==> src/rtl/sort_pkg.sv <==
// rtl/sort_pkg.sv - shared state encoding, default sizes and element-slice helper for the sort core
package sort_pkg;

    typedef enum logic [1:0] {
        ST_IDLE = 2'd0,
        ST_SORT = 2'd1,
        ST_DONE = 2'd2
    } state_t;

    localparam int DEF_N = 4;
    localparam int DEF_W = 4;

    function automatic int elem_lsb(input int i, input int w);
        return i * w;
    endfunction

endpackage

==> src/rtl/sort_cmp_swap.sv <==
// rtl/sort_cmp_swap.sv - one compare-and-swap stage; SORT_DESCEND_EN flips the order
module sort_cmp_swap
    import sort_pkg::*;
#(
    parameter int W = DEF_W
) (
    input  logic [W-1:0] a,
    input  logic [W-1:0] b,
    output logic [W-1:0] lo,
    output logic [W-1:0] hi,
    output logic         swapped
);

    // Strict comparison: equal values stay put, keeping the sort stable.
`ifdef SORT_DESCEND_EN
    assign swapped = (a < b);
`else
    assign swapped = (a > b);
`endif

    assign lo = swapped ? b : a;
    assign hi = swapped ? a : b;

endmodule

==> src/rtl/bubble_sort_core.sv <==
// rtl/bubble_sort_core.sv - sequential bubble sort, one compare per clock, early exit on a clean pass
// Build option: SORT_DESCEND_EN selects descending order.
module bubble_sort_core
    import sort_pkg::*;
#(
    parameter int N = DEF_N,
    parameter int W = DEF_W
) (
    input  logic           clk,
    input  logic           rst,
    input  logic           start,
    input  logic [N*W-1:0] uns_data,
    output logic           busy,
    output logic           done,
    output logic [N*W-1:0] sort_data
);

    localparam int IW = $clog2(N);
    localparam logic [IW-1:0] LAST_PASS = IW'(N - 2);

    state_t         state;
    state_t         state_nxt;
    logic [W-1:0]   arr      [N];
    logic [W-1:0]   arr_post [N];
    logic [IW-1:0]  idx;
    logic [IW-1:0]  idx_inc;
    logic [IW-1:0]  pass;
    logic [IW-1:0]  pass_end;
    logic           swp;
    logic [W-1:0]   cmp_a;
    logic [W-1:0]   cmp_b;
    logic [W-1:0]   lo;
    logic [W-1:0]   hi;
    logic           swapped;
    logic           end_of_pass;
    logic           finish;

    assign idx_inc     = idx + IW'(1);
    assign cmp_a       = arr[idx];
    assign cmp_b       = arr[idx_inc];
    assign pass_end    = LAST_PASS - pass;
    assign end_of_pass = (idx >= pass_end);
    assign finish      = end_of_pass && (!(swp || swapped) || (pass == LAST_PASS));

    sort_cmp_swap #(.W(W)) u_cmp (
        .a       (cmp_a),
        .b       (cmp_b),
        .lo      (lo),
        .hi      (hi),
        .swapped (swapped)
    );

    always_comb begin
        arr_post          = arr;
        arr_post[idx]     = lo;
        arr_post[idx_inc] = hi;
    end

    always_ff @(posedge clk or posedge rst) begin
        if (rst) begin
            state <= ST_IDLE;
        end else begin
            state <= state_nxt;
        end
    end

    always_comb begin
        state_nxt = state;
        case (state)
            ST_IDLE: if (start) state_nxt = ST_SORT;
            ST_SORT: if (finish) state_nxt = ST_DONE;
            ST_DONE: state_nxt = start ? ST_SORT : ST_IDLE;
            default: state_nxt = ST_IDLE;
        endcase
    end

    always_comb begin
        busy = (state == ST_SORT);
        done = (state == ST_DONE);
    end

    always_ff @(posedge clk or posedge rst) begin
        if (rst) begin
            for (int i = 0; i < N; i++) begin
                arr[i] <= '0;
            end
            idx       <= '0;
            pass      <= '0;
            swp       <= 1'b0;
            sort_data <= '0;
        end else begin
            case (state)
                ST_IDLE, ST_DONE: begin
                    if (start) begin
                        for (int i = 0; i < N; i++) begin
                            arr[i] <= uns_data[elem_lsb(i, W) +: W];
                        end
                        idx  <= '0;
                        pass <= '0;
                        swp  <= 1'b0;
                    end
                end
                ST_SORT: begin
                    for (int i = 0; i < N; i++) begin
                        arr[i] <= arr_post[i];
                    end
                    if (!end_of_pass) begin
                        idx <= idx_inc;
                        swp <= swp | swapped;
                    end else if (finish) begin
                        // Publish the post-swap array so the final compare is included.
                        for (int i = 0; i < N; i++) begin
                            sort_data[elem_lsb(i, W) +: W] <= arr_post[i];
                        end
                    end else begin
                        pass <= pass + IW'(1);
                        idx  <= '0;
                        swp  <= 1'b0;
                    end
                end
                default: ;
            endcase
        end
    end

endmodule

==> config.mk <==
export PLATFORM = ihp-sg13g2
export DESIGN_NAME = bubble_sort_core
export DESIGN_NICKNAME = d
export VERILOG_FILES = /design/src/rtl/sort_pkg.sv /design/src/rtl/sort_cmp_swap.sv /design/src/rtl/bubble_sort_core.sv
export SDC_FILE = /design/constraint.sdc
export NUM_CORES = 1
export LEC_CHECK = 0
export BUFFER_PORTS_ARGS = -buffer_cell sg13g2_buf_2
export CORE_MARGIN = 20
export CORE_UTILIZATION = 38
export CTS_CLUSTER_DIAMETER = 50
export DETAILED_ROUTE_END_ITERATION = 7
export PLACE_DENSITY = 0.52
export SYNTH_ARGS = -nofsm -noshare
export SYNTH_HDL_FRONTEND = slang
export SYNTH_SLANG_ARGS = --single-unit
export TNS_END_PERCENT = 100
==> constraint.sdc <==
create_clock -name clk -period 3.7 [get_ports clk]
set_clock_uncertainty 0.2 [all_clocks]
set_input_delay 0.74 -clock clk [delete_from_list [all_inputs] [get_ports clk]]
set_output_delay 0.74 -clock clk [all_outputs]
set_load 0.01 [all_outputs]
==> summary.md, run 1 <==
| Metric | Value |
|---|---|
| Outcome | `completed` |
| Post-Route Setup TNS | `0 ns` |
| DP HPWL | `slightly below 8000 um` |
| CP Launch Type | `flop` |
| Final ANT Viol Nets | `0` |
| Worst Path Buf+Inv | `5` |
| Port buffer count | `36` |
| Vias per cell | `roughly 6.5` |
| Site Rows | `29` |
| CTS root buffer | `buf_4` |
| #FFs+latches synth | `39` |
| Metal3 WL | `~5100 um` |
| Routed WL | `between 10000 and 15000 um` |
| Critical-path cell list | `buf_1 > buf_1 > buf_1 > a221oi_1 > or3_2 > a221oi_1 > a22oi_1 > o21ai_1 > buf_1 > buf_1 > nor2_1 > a21oi_1` |
| Grt total ovfl | `0` |
| Die extent in x | `about 150 um` |
| Area leader, netlist | `dfrbpq_1` |
| Routed length per instance | `around 27 um` |
| Delay-heaviest family, CP | `buffers and inverters` |
| Initial Util | `between 30% and 40%` |
| Worst Max-Slew Pin Slew | `between 0.4 and 0.5 ns` |
| # DRC | `0` |
| CTS sink cnt | `39` |
| First-pass GRT wire length | `about 16000 um` |
| Synth unique cells | `36` |
| Cell with the most instances after synthesis | `dfrbpq_1` |
| Final setup violation count | `0` |
| Storage cell area | `about 0.0019 mm2` |
| Fill cells | `805` |
| FMAX | `approximately 0.38 GHz` |
| Nets | `391` |
| Antenna violations before repair | `0` |
| Most used cell, CP | `buf_1` |
| ANT cells | `0` |
| Post-synth top cells | `dfrbpq_1, o21ai_1, nand2_1, mux2_1, nor2_1` |
| Tap cells | `0` |
| Largest net degree at the start of global routing | `9` |
| Post-Syn Nets | `approximately 340` |
| CTS Hold Bufs | `0` |
| Multi-input gate area | `roughly 0.0026 mm2` |
| Mapped cell area | `approximately 0.005 mm2` |
| Share of layout cells above drive strength 1 | `between 10% and 20%` |
| Sequential share of the synthesized area | `38.4%` |
| Area grow syn2layout | `7.25%` |
| RSZ-0062 raised after global routing | `false` |
| Post-synthesis cell count | `roughly 320` |
| Synth Flop Type | `dfrbpq_1` |
| Num CTS Buffers | `9` |
| Worst-path clk slew | `~0.040 ns` |
| Post-cts sizing count | `0` |
| Die Ht | `154 um` |
| CP Capture Type | `flop` |
| Detailed-router iteration count before antenna repair | `4` |
| Req. time, crit path | `roughly 3.6 ns` |
| Wl on Metal2 | `between 4000 and 5000 um` |
| Top cells by area, synth | `dfrbpq_1, mux2_1, o21ai_1` |
| Via count | `2421` |
| Crit Path Category | `flop to flop` |
| Vias in the first global route | `~2500` |
| Synth warn | `1` |
| Max Cap Viol | `0` |
| Routed wl Metal4 | `about 310 um` |
| Crit path DAT | `roughly 2.5 ns` |
| Max FO, Critical Path | `8` |
| Boundary Pins | `37` |
| CORE AREA | `about 0.013 mm2` |
| Min Tclk post-route | `around 2.6 ns` |
| All-layer global routing usage | `5.99%` |
| DR iter-0 viols | `between 100 and 150` |
| Clock latency on the worst-skew pair | `roughly 0.23 ns` |
| Crit-path max cell delay | `approximately 0.3 ns` |
| Max-fanout violation count | `0` |
| Top-area cell type share of the netlist area | `between 30% and 40%` |
| Die area | `between 0.02 and 0.025 mm2` |
| Post-CTS setup buffer count | `0` |
| Max Transition Viols Final | `0` |
| GP Congestion | `just under 0.5` |
| Fin. Hold Viols | `0` |
| TritonCTS clock tree | `built` |
| H-tree levels | `3` |
| Clk buf depth | `2` |
| CP max-delay cell | `a221oi_1` |
| Slew Limit Headroom | `80.9%` |
| Syn avg cell area | `~16 um2` |
| Final period util | `between 70% and 80%` |
| HP Class | `flop to flop` |
[sequential cells by signal, summed over array words and instances, names as in the netlist]
register / count
arr: 16
idx: 2
pass: 2
sort_data: 16
state: 2
swp: 1
[per-stage QoR]
stage,instances,area [um2],setup WS (ns),util (%),hold slack [ns]
6_report,371,5340,1.08,42.6,0.102
3_5_place_dp,361,5200,1.09,41.5,0.0929
3_3_place_gp,361,5200,1.16,41.5,0.0892
5_1_grt,371,5340,0.816,42.6,0.120
4_1_cts,371,5340,1.07,42.6,0.107
2_1_floorplan,317,4980,1.87,-,0.0970
[per-layer routing]
metal	global-route usage [%]	part of all wire [%]
Metal5	0	0
Metal4	0	3.1
Metal3	10.4	50
Metal2	13.9	47
[worst paths after layout]
| path | startpoint | end | slack (ns) | cells past startpoint |
|---|---|---|---|---|
| worst max-delay path | idx[0]$_DFFE_PP0P_ | sort_data[6]$_DFFE_PP0P_ | 1.08 | 12 |
| worst min-delay path | sort_data[13]$_DFFE_PP0P_ | sort_data[13]$_DFFE_PP0P_ | 0.10 | 2 |
| min in group asynchronous | rst | sort_data[8]$_DFFE_PP0P_ | 0.65 | 2 |
| worst max register to register | idx[0]$_DFFE_PP0P_ | sort_data[6]$_DFFE_PP0P_ | 1.08 | 12 |
| worst min register to register | sort_data[13]$_DFFE_PP0P_ | sort_data[13]$_DFFE_PP0P_ | 0.10 | 2 |
| max in group asynchronous | rst | arr[7]$_DFFE_PP0P_ | 1.99 | 5 |
[kinds of logic after synthesis]
kind of cell / synth area share, %
simple gates: 20.0
buf+inv: 8.53
flops: 38.4
xor+xnor: 2.33
mux: 12.2
compound gates: 18.5
[cell type report]
class                      count  share of cell area [%]
sequential                    39                    35.8
multi-input combinational    238                    49.5
timing repair buffer          68                    10.5
inverter                      16                    1.67
clock buffer                   9                    2.45
clock inverter                 1                   0.102
[tightest hold or removal path: stages (launching register included)]
cell,delay (ns)
dfrbpq_1,0.18
nor2_1,0.06
a21oi_1,0.03
[placed cells by master, fill, tap and decap left out]
| cell type | n |
|---|---|
| buf_4 | 9 |
| a21oi_1 | 19 |
| nor2b_2 | 1 |
| nand4_1 | 3 |
| mux2_1 | 26 |
| xnor2_1 | 6 |
| inv_1 | 16 |
| nand2_1 | 29 |
| a221oi_1 | 10 |
| a21oi_2 | 2 |
| nor2_1 | 26 |
| nor4_1 | 2 |
| and2_1 | 9 |
| buf_1 | 31 |
| a21o_1 | 6 |
| and4_1 | 2 |
| mux2_2 | 1 |
| inv_2 | 1 |
| o21ai_1 | 36 |
| nand3b_1 | 2 |
| nand3_1 | 5 |
| xor2_1 | 2 |
| nor2b_1 | 12 |
| nand2_2 | 2 |
| mux4_1 | 3 |
| nor3_1 | 5 |
| nor4_2 | 2 |
| dfrbpq_1 | 39 |
| or4_1 | 3 |
| or3_2 | 1 |
| a22oi_1 | 16 |
| nand2b_1 | 5 |
| buf_2 | 37 |
| and3_1 | 2 |
Power of run 1 is left out: the tool's default activity adds up to more than one toggle a clock period on the data nets, which glitch-free logic cannot reach.
==> inputs of run 2 (changes only) <==
Clock period 3.7 ns to 2.7 ns, I/O delays scaled along.
==> run 2 against run 1 <==
Via count grew 1.9%. Final cell count up 1.3%. Cell area grew 1.0%. Hold slack improved by 0.0019 ns. Register-to-register slack worse by 0.63 ns. Fmax rose by 16%. Flip-flop and latch count stayed put. Highest routed layer unchanged.
==> summary.md, run 2 (same netlist as run 1, synthesis figures left out) <==
| Metric | Value |
|---|---|
| CP max-delay cell | `nor2_1` |
| Routed length per instance | `28.0 um (+2.1%)` |
| Nets | `396 (+1.3%)` |
| Critical-path cell list | `buf_1 > inv_1 > nor2_1 > nor3_1 > nor3_1 > inv_1 > o21ai_1 > buf_2 > buf_1 > nor2_1 > a21oi_1` |
| Die extent in x | `154 um (unchanged)` |
| CTS sink cnt | `39 (unchanged)` |
| Worst Max-Slew Pin Slew | `0.468 ns (-0.0113 ns)` |
| Crit Path Category | `flop to flop` |
| Final ANT Viol Nets | `0 (unchanged)` |
| Boundary Pins | `37 (unchanged)` |
| Site Rows | `29 (unchanged)` |
| Vias per cell | `6.56 (+0.54%)` |
| Port buffer count | `36 (unchanged)` |
| CTS root buffer | `buf_4` |
| Clk buf depth | `2 (unchanged)` |
| First-pass GRT wire length | `16100 um (about the same)` |
| R2r startpoint | `idx[0]$_DFFE_PP0P_` |
| DR iter-0 viols | `155 (+17%)` |
| GR Util Metal3 | `10.7% (+0.25 points)` |
| Die Ht | `154 um (unchanged)` |
| ANT cells | `0 (unchanged)` |
| Max Cap Viol | `0 (unchanged)` |
| Crit path launch | `idx[0]$_DFFE_PP0P_` |
| Fin. Hold Viols | `0 (unchanged)` |
| Fill cells | `815 (+1.2%)` |
| PnR worst setup slack | `0.447 ns (-0.630 ns)` |
| RSZ-0062 raised after global routing | `false` |
| Max FO, Critical Path | `8 (unchanged)` |
| Most common cell after layout, fill and taps aside | `dfrbpq_1` |
| H-tree levels | `3 (unchanged)` |
| FMAX | `0.444 GHz (+16%)` |
| All-layer global routing usage | `6.03% (+0.038 points)` |
| Worst-path clk slew | `0.04 ns (about the same)` |
| CP Capture Type | `flop` |
| DP Worst Slack | `0.495 ns (-0.590 ns)` |
| Initial Util | `39.7% (unchanged)` |
| Slew Limit Headroom | `81.3% (+0.45 points)` |
| Clock latency on the worst-skew pair | `0.23 ns (about the same)` |
| TritonCTS clock tree | `built` |
| CTS Hold Bufs | `0 (unchanged)` |
| Detailed-router iteration count before antenna repair | `4 (unchanged)` |
| Tap cells | `0 (unchanged)` |
| DP HPWL | `8150 um (+2.7%)` |
| Largest net degree at the start of global routing | `9 (unchanged)` |
| Max Transition Viols Final | `0 (unchanged)` |
| Share of layout cells above drive strength 1 | `15.4% (+0.33 points)` |
| Worst hold margin | `0.104 ns (+0.00193 ns)` |
| Crit path DAT | `2.16 ns (-0.37 ns)` |
| Area grow syn2layout | `8.35%` |
| Routed WL | `10500 um (+3.5%)` |
| Vias in the first global route | `2512 (+0.40%)` |
| Outcome | `completed` |
| Req. time, crit path | `2.61 ns (-0.99 ns)` |
| Die area | `0.0239 mm2 (unchanged)` |
| # DRC | `0 (unchanged)` |
| Hold Crit Start | `sort_data[2]$_DFFE_PP0P_` |
| Metal2 usage | `13.7% (-0.15 points)` |
| Via count | `2467 (+1.9%)` |
| CORE AREA | `0.0125 mm2 (unchanged)` |
| Antenna violations before repair | `0 (unchanged)` |
| CP Launch Type | `flop` |
| Post-Route Setup TNS | `0 ns (unchanged)` |
| Commonest non-fill, non-tap cells in the layout | `dfrbpq_1, buf_2, o21ai_1` |
| Metal4 Use GR | `0% (unchanged)` |
| Min Tclk post-route | `2.25 ns (-0.370 ns)` |
| HP Class | `flop to flop` |
| Crit-path max cell delay | `0.28 ns (-0.02 ns)` |
| Largest regs | `arr: 16 flops, sort_data: 16 flops` |
| Final setup violation count | `0 (unchanged)` |
| Final period util | `83.5% (+13 points)` |
| Post-cts sizing count | `0 (unchanged)` |
| Most Used Layer, Global Route | `Metal2` |
| Post-CTS setup buffer count | `0 (unchanged)` |
| Grt total ovfl | `0 (unchanged)` |
| Max-fanout violation count | `0 (unchanged)` |
| Num CTS Buffers | `9 (unchanged)` |
| GP Congestion | `0.491 (+0.27%)` |
run 2: changes by cell type in the layout (fill, tap and decap cells not counted), sizes merged:
| cell | change |
|---|---|
| buf | +5 |
run 2: worst paths after layout:
path | end | slack (ns) | cells past startpoint
setup / recovery | sort_data[9]$_DFFE_PP0P_ | 0.45 | 11
hold / removal | sort_data[2]$_DFFE_PP0P_ | 0.10 | 2
setup reg to reg | sort_data[9]$_DFFE_PP0P_ | 0.45 | 11
hold reg to reg | sort_data[2]$_DFFE_PP0P_ | 0.10 | 2
max in group asynchronous | sort_data[7]$_DFFE_PP0P_ | 1.31 | 4
min in group asynchronous | sort_data[0]$_DFFE_PP0P_ | 0.44 | 2
run 2: worst max-delay path: cells and delay by family, from the launching register on:
kind	cells	cell delay, ns
and+or+nand+nor	4	0.66
DFF	1	0.24
buffers and inverters	5	0.80
AOI/OAI and AO/OA	2	0.23
run 2: metrics by stage:
stage                     cells  instance area, um2  utilization [%]
after floorplan             317                4980                -
after global placement      366                5260             42.0
after detailed placement    366                5260             42.0
after CTS                   376                5390             43.1
after global routing        376                5390             43.1
final                       376                5390             43.1
run 2: area by class of cell:
cell class,count,area (um2),area share [%]
Sequential cell,39,1910,35.4
Timing Repair Buffer,73,615,11.4
Clock inverter,1,5.44,0.101
Clock buffer,9,131,2.42
Multi-Input combinational cell,238,2640,49.0
Inverter,16,88.9,1.65
run 2: routing by layer:
layer	vias to the layer above	routed length (um)
Metal1	1284	-
Metal2	1126	5110
Metal3	57	5140
Metal4	0	271
Metal5	-	0
Power of run 2 is left out for the same reason.
==> inputs of run 3 (changes only) <==
Clock period 2.7 ns to 2.1 ns, I/O delays scaled along.
==> run 3 against run 2 <==
Non-clock buffer count increased by 21. Wire length increased by 0.89%. Register-to-register slack got worse by 0.34 ns. Sequential share of layout area decreased by 1.7 points. First-iteration DRC count decreased by 7.7%. Critical path type unchanged.
==> summary.md, run 3 (same netlist as run 1, synthesis figures left out) <==
| Metric | Value |
|---|---|
| Outcome | `completed` |
| Clock latency on the worst-skew pair | `0.23 ns (about the same)` |
| R2r startpoint | `idx[0]$_DFFE_PP0P_` |
| Initial Util | `39.7% (unchanged)` |
| Largest net degree at the start of global routing | `9 (unchanged)` |
| Grt total ovfl | `0 (unchanged)` |
| Routed wl Metal4 | `164 um (-39%)` |
| Worst R2R Path Depth | `13 (+2)` |
| Worst hold margin | `0.105 ns (+0.000665 ns)` |
| DR iter-0 viols | `143 (-7.7%)` |
| Hold Path Depth | `2 (unchanged)` |
| Max Cap Viol | `0 (unchanged)` |
| Most common cell after layout, fill and taps aside | `buf_2` |
| Wl on Metal2 | `5330 um (+4.3%)` |
| Req. time, crit path | `2.01 ns (-0.60 ns)` |
| HP Class | `flop to flop` |
| FMAX | `0.503 GHz (+13%)` |
| R2R setup slack | `0.11 ns (-0.34 ns)` |
| Tap cells | `0 (unchanged)` |
| Slew Limit Headroom | `81.3% (about the same)` |
| Max FO, Critical Path | `8 (unchanged)` |
| Boundary Pins | `37 (unchanged)` |
| Worst-path clk slew | `0.04 ns (about the same)` |
| CP Capture Type | `flop` |
| TritonCTS clock tree | `built` |
| Max Transition Viols Final | `0 (unchanged)` |
| Max-fanout violation count | `0 (unchanged)` |
| Routed length per instance | `26.7 um (-4.4%)` |
| H-tree levels | `3 (unchanged)` |
| Commonest non-fill, non-tap cells in the layout | `buf_2, dfrbpq_1, buf_1` |
| Share of layout cells above drive strength 1 | `19.4% (+4.0 points)` |
| CTS sink cnt | `39 (unchanged)` |
| DP HPWL | `8440 um (+3.5%)` |
| CORE AREA | `0.0125 mm2 (unchanged)` |
| Crit Path Category | `flop to flop` |
| Largest regs | `arr: 16 flops, sort_data: 16 flops` |
| CTS Hold Bufs | `0 (unchanged)` |
| Final setup violation count | `0 (unchanged)` |
| Via count | `2514 (+1.9%)` |
| Vias per cell | `6.33 (-3.5%)` |
| Port buffer count | `36 (unchanged)` |
| Num CTS Buffers | `9 (unchanged)` |
| ANT cells | `0 (unchanged)` |
| Nets | `417 (+5.3%)` |
| GP Congestion | `0.488 (-0.57%)` |
| Metal3 WL | `5120 um (-0.31%)` |
| R2r endpoint | `sort_data[10]$_DFFE_PP0P_` |
| Vias in the first global route | `2581 (+2.7%)` |
| Site Rows | `29 (unchanged)` |
| Min Tclk post-route | `1.99 ns (-0.264 ns)` |
| Area grow syn2layout | `13.9%` |
| Fin. Hold Viols | `0 (unchanged)` |
| Hold Crit Start | `sort_data[6]$_DFFE_PP0P_` |
| Detailed-router iteration count before antenna repair | `4 (unchanged)` |
| Routed WL | `10600 um (+0.89%)` |
| Antenna violations before repair | `0 (unchanged)` |
| Final ANT Viol Nets | `0 (unchanged)` |
| CP Launch Type | `flop` |
| All-layer global routing usage | `6.22% (+0.20 points)` |
| Crit path DAT | `1.90 ns (-0.26 ns)` |
| First-pass GRT wire length | `16600 um (+3.4%)` |
| # DRC | `0 (unchanged)` |
| Worst Max-Slew Pin Slew | `0.469 ns (+0.00143 ns)` |
| Final period util | `94.8% (+11 points)` |
| Die area | `0.0239 mm2 (unchanged)` |
| WHS Endpoint | `sort_data[6]$_DFFE_PP0P_` |
| CTS root buffer | `buf_4` |
| Die Ht | `154 um (unchanged)` |
| Clk buf depth | `2 (unchanged)` |
| Die extent in x | `154 um (unchanged)` |
==> run 3: cell count changes in the layout (fill, tap and decap cells not counted) <==
cell / delta
buf_2: +12
buf_8: +6
buf_1: +3
dfrbpq_1: -1
dfrbpq_2: +1
==> run 3: routing by layer <==
metal | share of wire (%) | track usage, % | vias to the layer above
Metal4 | 1.5 | 0 | 0
Metal2 | 50 | 14.5 | 1148
Metal5 | 0 | 0 | -
Metal1 | - | - | 1324
Metal3 | 48 | 10.8 | 42
==> run 3: layout make-up <==
type                    instances  area [um2]
flip-flops and latches         39        1910
inverters                      16        88.9
repair buffers                 94         887
clock buffers                   9         131
multi-input cells             238        2640
clock inverters                 1        5.44
fillers                       794        6860
==> run 3: how the worst max path moves through the flow <==
| stage | from | end | slack [ns] | depth (start not counted) |
|---|---|---|---|---|
| floorplan | idx[0]$_DFFE_PP0P_ | pass[0]$_DFFE_PP0P_ | 0.28 | 10 |
| global placement | idx[0]$_DFFE_PP0P_ | idx[0]$_DFFE_PP0P_ | 0.03 | 11 |
| detailed placement | idx[0]$_DFFE_PP0P_ | sort_data[10]$_DFFE_PP0P_ | 0.01 | 11 |
| CTS | idx[0]$_DFFE_PP0P_ | sort_data[14]$_DFFE_PP0P_ | 0.006 | 9 |
| global route | idx[0]$_DFFE_PP0P_ | sort_data[10]$_DFFE_PP0P_ | -0.005 | 13 |
| finish | idx[0]$_DFFE_PP0P_ | sort_data[10]$_DFFE_PP0P_ | 0.11 | 13 |
==> run 3: through the flow <==
| step | worst slack [ns] | TNS, ns | area, um2 | instances | util, % |
|---|---|---|---|---|---|
| global placement | 0.0318 | 0 | 5480 | 382 | 43.8 |
| detailed placement | 0.0134 | 0 | 5480 | 382 | 43.8 |
| CTS | 0.00625 | 0 | 5620 | 392 | 44.9 |
| floorplan | 0.282 | 0 | 4980 | 317 | - |
| global route | -0.00536 | -0.00536 | 5670 | 397 | 45.2 |
| finish | 0.110 | 0 | 5670 | 397 | 45.2 |
==> run 3: timing repair <==
action	4_1_cts	5_1_grt
pin swaps	0	6
setup buffers	0	5
resized for setup	1	2
setup endpoints to repair	1	28
==> run 3: worst max-delay path, cell delays in order (launching register included) <==
cell and delay (ns):
dfrbpq_2 0.22, buf_8 0.10, buf_8 0.08, nor2b_2 0.08, a221oi_1 0.20, or3_2 0.16, a221oi_1 0.07, buf_2 0.11
buf_2 0.11, buf_1 0.09, o21ai_1 0.09, o21ai_1 0.08, nor4_2 0.17, a21oi_1 0.10
Power of run 3 is left out for the same reason.
